--- config.mk ---
export PLATFORM = asap7
export DESIGN_NAME = spkr_buf_ctrl
export DESIGN_NICKNAME = d
export VERILOG_FILES = /design/src/rtl/spkr_buf_ctrl.sv
export SDC_FILE = /design/constraint.sdc
export NUM_CORES = 1
export LEC_CHECK = 0
export BUFFER_PORTS_ARGS = -buffer_cell BUFx2_ASAP7_75t_R
export CORE_MARGIN = 1
export CORE_UTILIZATION = 40
export CORNER = BC
export DETAILED_ROUTE_END_ITERATION = 16
export PLACE_DENSITY_LB_ADDON = 0.12
export RECOVER_POWER = 100
export SYNTH_ARGS = -nofsm -noshare
export SYNTH_HDL_FRONTEND = slang
export SYNTH_SLANG_ARGS = --single-unit
--- constraint.sdc ---
# times in ps, capacitances in fF
create_clock -name clk -period 266 [get_ports clk]
set_input_delay 39.9 -clock clk [delete_from_list [all_inputs] [get_ports clk]]
set_output_delay 39.9 -clock clk [all_outputs]
set_load 5 [all_outputs]
--- src/rtl/spkr_buf_ctrl.sv ---
// Ping-pong sample-buffer controller: a producer fills one bank of a shared
// single-port RAM while the speaker plays the other; speaker reads win the port.
module spkr_buf_ctrl #(
  parameter int ADDR_W = 8,
  parameter int DATA_W = 16
) (
  input  logic              clk,
  input  logic              reset,
  input  logic              spkr_done,
  output logic              spkr_update,
  output logic [DATA_W-1:0] spkr_sample,
  output logic              underrun,
  output logic              fill_req,
  input  logic              fill_valid,
  input  logic [DATA_W-1:0] fill_data,
  output logic              fill_ready,
  output logic              mem_en,
  output logic              mem_we,
  output logic [ADDR_W:0]   mem_addr,
  output logic [DATA_W-1:0] mem_wdata,
  input  logic [DATA_W-1:0] mem_rdata,
  output logic [1:0]        full_banks
);

  localparam logic [ADDR_W-1:0] PTR_MAX = '1;

  typedef enum logic [1:0] {
    IDLE     = 2'd0,
    RD_ISSUE = 2'd1,
    RD_WAIT  = 2'd2
  } state_t;

  state_t              state, state_nx;
  logic [1:0]          bank_full, bank_full_nx;
  logic                fill_bank, fill_bank_nx;
  logic                play_bank, play_bank_nx;
  logic [ADDR_W-1:0]   wr_ptr, wr_ptr_nx;
  logic [ADDR_W-1:0]   rd_ptr, rd_ptr_nx;
  logic                pend, pend_nx;
  logic                upd_nx, und_nx, load_rdata;
  logic                wr_fire;

  assign fill_req   = !bank_full[fill_bank];
  assign fill_ready = fill_req && (state != RD_ISSUE);
  assign wr_fire    = fill_valid && fill_ready;
  assign full_banks = bank_full;
  assign mem_wdata  = fill_data;

  always_comb begin
    mem_en   = 1'b0;
    mem_we   = 1'b0;
    mem_addr = {fill_bank, wr_ptr};
    if (state == RD_ISSUE) begin
      mem_en   = 1'b1;
      mem_addr = {play_bank, rd_ptr};
    end else if (wr_fire) begin
      mem_en = 1'b1;
      mem_we = 1'b1;
    end else begin
      mem_en = 1'b0;
    end
  end

  always_comb begin
    state_nx     = state;
    bank_full_nx = bank_full;
    fill_bank_nx = fill_bank;
    play_bank_nx = play_bank;
    wr_ptr_nx    = wr_ptr;
    rd_ptr_nx    = rd_ptr;
    pend_nx      = pend;
    upd_nx       = 1'b0;
    und_nx       = 1'b0;
    load_rdata   = 1'b0;
    case (state)
      IDLE: begin
        if (spkr_done || pend) begin
          pend_nx = 1'b0;
          if (bank_full[play_bank]) begin
            state_nx = RD_ISSUE;
          end else begin
            upd_nx = 1'b1;
            und_nx = 1'b1;
          end
        end
      end
      RD_ISSUE: begin
        state_nx  = RD_WAIT;
        rd_ptr_nx = rd_ptr + ADDR_W'(1);
        if (rd_ptr == PTR_MAX) begin
          bank_full_nx[play_bank] = 1'b0;
          play_bank_nx            = ~play_bank;
        end
        if (spkr_done) pend_nx = 1'b1;
      end
      RD_WAIT: begin
        state_nx   = IDLE;
        upd_nx     = 1'b1;
        load_rdata = 1'b1;
        if (spkr_done) pend_nx = 1'b1;
      end
      default: state_nx = IDLE;
    endcase
    // The play bank is always full and the fill bank never is, so a set here
    // cannot collide with the clear above.
    if (wr_fire) begin
      wr_ptr_nx = wr_ptr + ADDR_W'(1);
      if (wr_ptr == PTR_MAX) begin
        bank_full_nx[fill_bank] = 1'b1;
        fill_bank_nx            = ~fill_bank;
      end
    end
  end

  always_ff @(posedge clk) begin
    if (reset) begin
      state       <= IDLE;
      bank_full   <= 2'b00;
      fill_bank   <= 1'b0;
      play_bank   <= 1'b0;
      wr_ptr      <= '0;
      rd_ptr      <= '0;
      pend        <= 1'b0;
      spkr_update <= 1'b0;
      underrun    <= 1'b0;
      spkr_sample <= '0;
    end else begin
      state       <= state_nx;
      bank_full   <= bank_full_nx;
      fill_bank   <= fill_bank_nx;
      play_bank   <= play_bank_nx;
      wr_ptr      <= wr_ptr_nx;
      rd_ptr      <= rd_ptr_nx;
      pend        <= pend_nx;
      spkr_update <= upd_nx;
      underrun    <= und_nx;
      if (load_rdata)  spkr_sample <= mem_rdata;
      else if (und_nx) spkr_sample <= '0;
    end
  end

endmodule

==> metrics.yaml, run 1 <==
critical_path:
  critPathMaxFanout: 14
  cp-end-kind: "primary output"
  path_buf_inv: 2
  crit_chain: "INVx1, AND2x2, NAND2x1, OA21x2, BUFx2"
  startpoint_type: "flop"
  criticalPathCategory: "flop to primary output"
  critical_path.max_stage_delay_ps: 57
  cp_top_family: "flip-flops"
  cp_data_required_time_ps: 226
  cp_data_arrival_time_ps: 212
  cpMaxStageDelayCell: "DFFHQNx2"
timing:
  fin_crit_ps: 252
  fin_tns_setup_ps: 0
  max_freq_mhz: 3970
  finalSetupViolCount: 0
  fin_crit_sh_pct: 94.7
  max_slew_margin_pct: 77.8
  finClkSkew_ps: 2.91
  hold_slack_ps: 10.9
  worst_pin_slew_ps: 71.1
  final_max_slew_viol_count: 0
  rsz0062_at_grt: "no"
  hold_violations: 0
global_route:
  first_global_vias: 1770
  grt.m4_usage_pct: 3.01
  grt_usage_pct: 6.20
  grt-ovfl-total: 0
  grtUsagem2_pct: 14.4
  busiest_layer: "M2"
  grt_pass1_wl_um: 855
  grt_use_m3_pct: 9.88
  grt_max_degree: 17
finish:
  register_area_um2: 12.0
  layout_common_cells: "58 x BUFx2, 40 x DFFHQNx1, 35 x INVx1"
  n_antenna_cell: 0
  syn2layout_area_growth_pct: 14.2
  fin_area_um2: 32.1
  drive_above_1_share_pct: 40.2
  multi_input_area_um2: 12.4
  fill_cells: 395
  final_common_cell: "BUFx2"
  final_nets: 287
routing:
  drcViolationCount: 0
  drt_wl_total_um: 520
  ant_nets: 0
  drt_iter0_drc: 39
  wl_per_cell_um: 1.67
  vias_per_cell: 5.92
  dr.pass1.iters: 3
  vias: 1842
die:
  num_io_pins: 85
  num_rows: 30
  fp.dieArea_um2: 108
  coreArea_um2: 67.4
  initial_utilization_pct: 41.8
  die_h_um: 10.4
  die_width_um: 10.4
place:
  dpl.hpwl_um: 400
  placed_area_um2: 31.7
  gp_congestion: 0.510
  io_buffer_count: 52
yosys:
  yosys_warnings: 1
  ys_types: 33
  synth_cells: 217
  synth_nets: 253
  ys_ff_latch: 41
  syn-cell-area_um2: 28.1
  synth_area_per_cell_um2: 0.130
  synth.yosys.seq_area_share_pct: 42.5
power_and_ir_drop:
  p_int_uw: 285
  clkPwrFrac_pct: 29.8
  p_sw_share_pct: 23.3
  ir_drop_mv: 2.48
  p_sw_uw: 86.4
  pwr-share-seq_pct: 62.8
  p_leak_nw: 20.4
  powerDensity_mw_per_mm2: 11600
  p_comb_share_pct: 7.4
clocking:
  cts_made_buffers: 5
  clock_latency_ps: 39
  htree_levels: 2
  cts_buffer_depth: 2
  root_buffer: "BUFx2"
  cts_tree: "done"
  clkSinkCount: 41
  clk_pin_slew_ps: 26
  cts_setup_buffers: 0
worst_hold_path:
  worstHoldPathType: "input pin to flop"
run_status:
  status: "finished, final reports clean"
job:
  maxCapViolCount: 0
cell type report:
class,instances,area share (%)
Multi-Input combinational cell,115,38.7
Inverter,35,4.77
Clock buffer,7,1.72
Timing Repair Buffer,53,12.1
Tap cell,60,5.45
Sequential cell,41,37.3
layer usage:
metal  up-vias  share of wire, %  wire, um
M7           -                 0         0
M6           0                 0         0
M5           4               7.7        40
M4          70               8.8        46
M3          85                41       211
M2         913                43       222
M1         770                 -         -
state kept, by name (all words and copies together), names as in the netlist:
signal	flops
state	2
wr_ptr	8
play_bank	1
spkr_update	1
spkr_sample	16
fill_bank	1
rd_ptr	8
underrun	1
full_banks	2
pend	1
path summary, 6_finish.rpt:
path / endpoint / cells past startpoint / slack, ps / startpoint
hold reg to reg: spkr_sample[15]$_SDFFE_PP0P_ / 2 / 46 / spkr_sample[15]$_SDFFE_PP0P_
hold / removal: spkr_sample[12]$_SDFFE_PP0P_ / 2 / 11 / mem_rdata[12]
setup reg to reg: full_banks[0]$_SDFF_PP0_ / 5 / 52 / state[1]$_SDFFE_PP0P_
setup / recovery: mem_addr[6] / 5 / 14 / state[0]$_SDFFE_PP0P_
logic make-up after synthesis:
kind of cell | synth area share (%)
AND/OR/NAND/NOR | 21.0
AO/OA/AOI/OAI | 20.1
buffers and inverters | 12.9
flip-flops | 42.5
XOR/XNOR | 3.47
worst reg2reg max path: stages (launching register included):
cell,delay (ps)
DFFHQNx1,58
INVx1,35
OA211x2,32
AND3x1,40
AO32x1,28
AND2x4,14
power by group through the flow:
stage / Sequential [mW] / Combinational (mW) / Clock, mW
6_report: 0.233 / 0.0273 / 0.111
5_1_grt: 0.233 / 0.0287 / 0.120
4_1_cts: 0.233 / 0.0280 / 0.114
3_5_place_dp: 0.243 / 0.0279 / 0
3_3_place_gp: 0.243 / 0.0280 / 0
2_1_floorplan: 0.242 / 0.0320 / 0
through the flow:
stage,power [mW],setup WS (ps),util [%],instances
final,0.371,14.2,47.7,311
after global placement,0.271,56.3,47.1,304
after global routing,0.382,6.77,47.7,311
after CTS,0.375,6.79,47.9,311
after detailed placement,0.270,53.3,47.1,304
after floorplan,0.274,72.4,-,217
repair_timing:
action	4_1_cts	5_1_grt
resized for setup	0	1
hold buffers	0	0
endpoints found under the setup margin	0	6
Yosys cell counts:
| cell | instances | area share, % |
|---|---|---|
| NAND3x1 | 1 | 0.57 |
| AO31x2 | 1 | 0.83 |
| BUFx6f | 1 | 0.52 |
| XNOR2x2 | 2 | 1.1 |
| BUFx2 | 20 | 5.2 |
| AO32x1 | 1 | 0.41 |
| AO22x2 | 10 | 5.2 |
| OA211x2 | 2 | 0.83 |
| OR4x1 | 4 | 1.5 |
| AND2x4 | 1 | 0.52 |
| AND2x2 | 11 | 3.4 |
| INVx1 | 34 | 5.3 |
| XOR2x2 | 3 | 1.7 |
| AOI21x1 | 4 | 1.7 |
| XNOR2x1 | 1 | 0.62 |
| OR4x2 | 2 | 0.83 |
| OR3x1 | 7 | 2.2 |
| OR2x4 | 1 | 0.41 |
| NOR2x1 | 2 | 0.62 |
| AND4x1 | 2 | 0.73 |
| NOR3x1 | 2 | 1.1 |
| OAI21x1 | 3 | 1.2 |
| AO221x1 | 1 | 0.52 |
| OR3x2 | 1 | 0.36 |
| NAND2x1 | 12 | 3.7 |
| INVx4 | 1 | 0.31 |
| OA21x2 | 14 | 5.1 |
| OR5x1 | 1 | 0.41 |
| AND3x1 | 15 | 4.7 |
| AO21x1 | 5 | 1.6 |
| DFFHQNx1 | 41 | 43 |
| BUFx3 | 5 | 1.6 |
| AO22x1 | 6 | 2.8 |
(Power assumes the default switching activity.)
==> run 2, diff against run 1 <==
--- a/config.mk
+++ b/config.mk
@@ -6,7 +6,7 @@
 export NUM_CORES = 1
 export LEC_CHECK = 0
 export BUFFER_PORTS_ARGS = -buffer_cell BUFx2_ASAP7_75t_R
-export CORE_MARGIN = 1
+export CORE_MARGIN = 3
 export CORE_UTILIZATION = 40
 export CORNER = BC
 export DETAILED_ROUTE_END_ITERATION = 16
==> run 2 against run 1 <==
Net effect:
- register-to-register slack worse by 3 ps
- sequential share of layout area down 0.29 points
- non-clock buffer count did not move
- global-route usage shrank 2.6 points
- die area is 92% higher
- critical path type unchanged
- count of clock-buffer cells in the layout unchanged
==> metrics.yaml, run 2 (synthesis results as in run 1) <==
run_status:
  status: "finished, final reports clean"
die:
  initial_utilization_pct: 41.8  # unchanged
  die_width_um: 14.4  # +39%
  num_rows: 30  # unchanged
  num_io_pins: 85  # unchanged
  coreArea_um2: 67.4  # unchanged
  fp.dieArea_um2: 207  # +92%
  die_h_um: 14.4  # +39%
timing:
  finalSetupViolCount: 0  # unchanged
  rsz0062_at_grt: "no"
  fin_crit_ps: 255  # +2.77 ps
  max_slew_margin_pct: 78.5  # +0.67 points
  max_freq_mhz: 3930  # -1.1%
  fin_crit_sh_pct: 95.7  # +1.0 points
  worst_pin_slew_ps: 68.9  # -2.14 ps
  final_max_slew_viol_count: 0  # unchanged
  fin_tns_setup_ps: 0  # unchanged
  hold_violations: 0  # unchanged
  finClkSkew_ps: 3.37  # +0.463 ps
critical_path:
  startpoint_type: "flop"
  cp_data_required_time_ps: 226  # about the same
  critical_path.max_stage_delay_ps: 57  # about the same
  cp_data_arrival_time_ps: 215  # +3 ps
  cp-end-kind: "primary output"
  criticalPathCategory: "flop to primary output"
  crit_chain: "INVx1, AND2x2, NAND2x1, OA21x2, BUFx2"
  critPathMaxFanout: 14  # unchanged
  cpMaxStageDelayCell: "DFFHQNx2"
routing:
  drt_iter0_drc: 58  # +49%
  dr.pass1.iters: 2  # -1
  ant_nets: 0  # unchanged
  drcViolationCount: 0  # unchanged
  vias: 1869  # +1.5%
  drt_wl_total_um: 629  # +21%
  wl_per_cell_um: 2.02  # +21%
  vias_per_cell: 5.99  # +1.1%
power_and_ir_drop:
  ir_drop_mv: 3.84  # +55%
  p_leak_nw: 20.6  # +1.1%
  powerDensity_mw_per_mm2: 12500  # +7.9%
finish:
  final_nets: 287  # unchanged
  syn2layout_area_growth_pct: 15.1
  largest_register: "spkr_sample"
  drive_above_1_share_pct: 40.1  # -0.16 points
  reg.largest.list: "spkr_sample x16, rd_ptr x8, wr_ptr x8"
  final_common_cell: "BUFx2"
  stdcell_count: 312  # +0.32%
  largest_reg_flops: 16  # unchanged
  layout_common_cells: "57 x BUFx2, 40 x DFFHQNx1, 35 x INVx1"
  fin_util_pct: 48.1  # +0.37 points
  n_antenna_cell: 0  # unchanged
place:
  dpl.hpwl_um: 514  # +28%
  dp_cells: 304  # unchanged
  io_buffer_count: 52  # unchanged
  gp_congestion: 0.514  # +0.82%
clocking:
  clk_pin_slew_ps: 28  # +3 ps
  root_buffer: "BUFx2"
  clock_latency_ps: 40  # about the same
  ctsHoldBuffers: 0  # unchanged
  cts_tree: "done"
  clkSinkCount: 41  # unchanged
  cts_made_buffers: 5  # unchanged
  cts_buffer_depth: 2  # unchanged
  cts_setup_buffers: 0  # unchanged
  ctsResizeCount: 0  # unchanged
  htree_levels: 2  # unchanged
job:
  maxCapViolCount: 0  # unchanged
global_route:
  grt-ovfl-total: 0  # unchanged
  grt_usage_pct: 3.57  # -2.6 points
  first_global_vias: 1707  # -3.6%
  grt_max_degree: 17  # unchanged
  grt_pass1_wl_um: 940  # +9.9%
worst_hold_path:
  worstHoldPathType: "input pin to flop"
==> run 2: worst paths after layout <==
| check | startpoint | end | slack (ps) | depth (start not counted) |
|---|---|---|---|---|
| hold / removal | mem_rdata[5] | spkr_sample[5]$_SDFFE_PP0P_ | 9 | 2 |
| hold reg to reg | spkr_sample[3]$_SDFFE_PP0P_ | spkr_sample[3]$_SDFFE_PP0P_ | 46 | 2 |
| setup / recovery | state[0]$_SDFFE_PP0P_ | mem_addr[6] | 11 | 5 |
| setup reg to reg | state[1]$_SDFFE_PP0P_ | full_banks[0]$_SDFF_PP0_ | 49 | 5 |
==> run 2: critical path, delay by kind of cell (launching register included) <==
kind            cells  cell delay [ps]
buf+inv             2               45
flops               1               57
simple gates        2               50
compound gates      1               17
==> run 2: layout make-up <==
class | instances | area [um2]
Fill cell | 359 | 35.0
Timing Repair Buffer | 53 | 3.88
Clock inverter | 1 | 0.102
Inverter | 35 | 1.53
Tap cell | 60 | 1.75
Sequential cell | 41 | 12.0
Multi-Input combinational cell | 115 | 12.4
Clock buffer | 7 | 0.714
==> run 2: through the flow <==
step           area, um2  hold slack [ps]  power (mW)  setup slack, ps
6_report            32.4             8.90       0.404             11.5
3_3_place_gp        31.7             45.0       0.271             55.7
3_5_place_dp        31.7             44.9       0.271             51.9
5_1_grt             32.4             4.62       0.416             1.25
2_1_floorplan       28.1             42.4       0.274             72.4
4_1_cts             32.5             6.96       0.408             2.81
==> run 2: where the power goes <==
| part | switching (mW) | internal [mW] | total, mW |
|---|---|---|---|
| clock network | 0.0796 | 0.0633 | 0.143 |
| logic | 0.0141 | 0.0133 | 0.0274 |
| registers | 0.000860 | 0.232 | 0.233 |
==> run 2: routing by layer <==
metal | share of wire [%] | routed length, um | vias to the layer above | global-route usage, %
M7 | 0 | 0 | - | 0
M6 | 0 | 0 | 0 | 0.0866
M5 | 14 | 87 | 6 | 2.94
M4 | 9.1 | 57 | 74 | 2.05
M3 | 38 | 238 | 85 | 5.63
M2 | 39 | 244 | 934 | 7.19
M1 | - | - | 770 | -
==> run 3, diff against run 2 <==
--- a/config.mk
+++ b/config.mk
@@ -5,6 +5,7 @@
 export SDC_FILE = /design/constraint.sdc
 export NUM_CORES = 1
 export LEC_CHECK = 0
+export ABC_AREA = 1
 export BUFFER_PORTS_ARGS = -buffer_cell BUFx2_ASAP7_75t_R
 export CORE_MARGIN = 3
 export CORE_UTILIZATION = 40
==> run 3 against run 2 <==
Net effect:
- combinational power rose by 39%
- area after synthesis rose by 20%
- non-clock buffer count rose by 10
- critical path depth rose by 1
- total power rose by 1.4%
- final area rose by 20%
- sequential share of layout area fell by 6.2 points
==> metrics.yaml, run 3 <==
yosys:
  synth.yosys.seq_area_share_pct: 35.5  # -7.0 points
  ys_ff_latch: 41  # unchanged
  synth_nets: 321  # +27%
  synth_area_per_cell_um2: 0.118  # -8.8%
  synthTopCellsByArea: "DFFHQNx1 35%, NAND2x1 15%, AOI21x1 10%"
  synth_cells: 285  # +31%
  synth_top_area_share_pct: 35.5  # -7.0 points
  async_flop_share_pct: 0  # unchanged
  yosys_warnings: 1  # unchanged
  synthFlopType: "DFFHQNx1"
  yosysTopAreaCell: "DFFHQNx1"
  ys_types: 28  # -15%
  yosys.cell_count.top_type: "NAND2x1"
  synth_common_cells: "59 x NAND2x1, 41 x DFFHQNx1, 40 x INVx1"
  syn-cell-area_um2: 33.7  # +20%
global_route:
  grt_max_degree: 31  # +14
  grt_pass1_wl_um: 1070  # +14%
  grt-ovfl-total: 0  # unchanged
  grt_usage_pct: 3.65  # +0.077 points
  first_global_vias: 2061  # +21%
clocking:
  ctsHoldBuffers: 0  # unchanged
  htree_levels: 2  # unchanged
  cts_tree: "done"
  cts_made_buffers: 5  # unchanged
  clk_pin_slew_ps: 31  # +3 ps
  clock_latency_ps: 40  # about the same
  root_buffer: "BUFx2"
  cts_buffer_depth: 2  # unchanged
  clkSinkCount: 41  # unchanged
die:
  fp.dieArea_um2: 230  # +11%
  coreArea_um2: 81.3  # +21%
  num_rows: 33  # +10%
  die_width_um: 15.2  # +5.5%
  die_h_um: 15.2  # +5.5%
  num_io_pins: 85  # unchanged
  initial_utilization_pct: 41.4  # -0.33 points
finish:
  reg.largest.list: "spkr_sample x16, rd_ptr x8, wr_ptr x8"
  fin_util_pct: 47.8  # -0.23 points
  largest_register: "spkr_sample"
  multi_input_area_um2: 17.5  # +41%
  largest_reg_flops: 16  # unchanged
  stdcell_count: 395  # +27%
  layout_common_cells: "61 x NAND2x1, 61 x BUFx2, 40 x INVx1, 40 x DFFHQNx1, 29 x AOI21x1"
  n_antenna_cell: 0  # unchanged
  fin_area_um2: 38.9  # +20%
  register_area_um2: 12.0  # unchanged
  drive_above_1_share_pct: 29.5  # -11 points
  fill_cells: 465  # +30%
  syn2layout_area_growth_pct: 15.5
  final_nets: 364  # +27%
critical_path:
  cpMaxStageDelayCell: "DFFHQNx1"
  path_buf_inv: 3  # +1
  cp_data_required_time_ps: 226  # about the same
  criticalPathCategory: "flop to primary output"
  startpoint_type: "flop"
  crit_chain: "INVx3, NAND2x1, BUFx3, NOR2x1, AO21x1, BUFx2"
  cp_data_arrival_time_ps: 212  # -2 ps
  cp-end-kind: "primary output"
  critical_path.max_stage_delay_ps: 57  # about the same
  cp_top_family: "buffers and inverters"
  critPathMaxFanout: 17  # +3
routing:
  drt_wl_total_um: 689  # +9.5%
  vias_per_cell: 5.57  # -7.0%
  drt_iter0_drc: 42  # -28%
  wl_m2_um: 269  # +10%
  drcViolationCount: 0  # unchanged
  ant_nets: 0  # unchanged
  wl_per_cell_um: 1.74  # -13%
  vias: 2201  # +18%
  routed-wl-m4_um: 74  # +30%
  dr.pass1.iters: 2  # unchanged
  wl_m3_um: 299  # +26%
place:
  place_ws_ps: 49.5  # -2.39 ps
  io_buffer_count: 52  # unchanged
  placed_area_um2: 37.6  # +19%
  gp_congestion: 0.514  # about the same
  dp_cells: 379  # +25%
  dpl.hpwl_um: 544  # +5.9%
power_and_ir_drop:
  p_sw_uw: 106  # +13%
  ir_drop_mv: 2.58  # -33%
  power_uw: 409  # +1.4%
  pwr-share-seq_pct: 57.1  # -0.7 points
  p_leak_nw: 24.2  # +18%
  p_sw_share_pct: 26.0  # +2.6 points
  powerDensity_mw_per_mm2: 10500  # -16%
  p_int_uw: 303  # -2.0%
  clkPwrFrac_pct: 33.6  # -1.8 points
  p_comb_share_pct: 9.3  # +2.5 points
timing:
  max_slew_margin_pct: 67.6  # -11 points
  hold_violations: 0  # unchanged
  fin_ws_ps: 13.9  # +2.40 ps
  rsz0062_at_grt: "no"
  max_freq_mhz: 3970  # +0.95%
  final_max_slew_viol_count: 0  # unchanged
  finalSetupViolCount: 0  # unchanged
  fin_crit_sh_pct: 94.8  # -0.90 points
  fin_crit_ps: 252  # -2.40 ps
  worst_pin_slew_ps: 104  # +34.9 ps
  hold_slack_ps: 12.0  # +3.12 ps
  finClkSkew_ps: 3.97  # +0.604 ps
  fin_tns_setup_ps: 0  # unchanged
run_status:
  status: "finished, final reports clean"
job:
  maxCapViolCount: 0  # unchanged
worst_hold_path:
  worstHoldPathType: "input pin to flop"
==> run 3: cell types whose count changed after synthesis, sizes merged, moves of 9 or more <==
cell / delta
NOR2: +28
OA21: -10
AOI21: +25
AO22: -16
NAND2: +50
AO21: +9
==> run 3: power by group through the flow <==
stage	sequential [mW]	clock (mW)	combinational, mW
floorplan	0.243	0	0.0388
global placement	0.243	0	0.0369
detailed placement	0.243	0	0.0368
CTS	0.234	0.141	0.0369
global route	0.234	0.147	0.0399
finish	0.234	0.137	0.0380
==> run 3: layout make-up <==
type	instances	area share [%]
multi-input cells	174	45.0
flip-flops and latches	41	30.8
repair buffers	63	12.1
inverters	43	5.32
well taps	66	4.95
clock buffers	6	1.54
clock inverters	2	0.375
==> run 3: cells by family (layout without fill, tap and decap cells) <==
logic type,Yosys count,after routing,share of synthesized area [%]
and+or+nand+nor,116,116,32.7
buffers and inverters,70,114,12.3
AOI/OAI and AO/OA,54,54,17.7
DFF,41,41,35.5
xor gates and xnor gates,4,4,1.90
==> run 3: timing repair <==
| item | in CTS | in global routing |
|---|---|---|
| setup endpoints to repair | 1 | 1 |
| pin swaps | 0 | 1 |
| setup buffers | 0 | 8 |
| gates resized for setup | 1 | 0 |
==> run 3: worst min-delay path, cell delays in order <==
cell and delay [ps]:
BUFx2 11, NAND2x1 9, AOI21x1 7
==> run 3: path summary, 6_finish.rpt <==
path,startpoint,to,slack (ps),depth (start not counted)
worst min register to register,pend$_SDFFE_PP0P_,pend$_SDFFE_PP0P_,47,2
worst min-delay path,mem_rdata[15],spkr_sample[15]$_SDFFE_PP0P_,12,3
worst max-delay path,state[0]$_SDFFE_PP0P_,mem_addr[0],14,6
worst max register to register,state[1]$_SDFFE_PP0P_,spkr_sample[9]$_SDFFE_PP0P_,63,7
==> run 3: metal layers <==
| metal | track usage (%) | vias to the layer above | part of all wire [%] |
|---|---|---|---|
| M7 | 0 | - | 0 |
| M6 | 0.132 | 0 | 0.15 |
| M5 | 1.53 | 10 | 6.4 |
| M4 | 2.29 | 58 | 11 |
| M3 | 6.57 | 78 | 43 |
| M2 | 7.47 | 1109 | 39 |
| M1 | - | 946 | - |
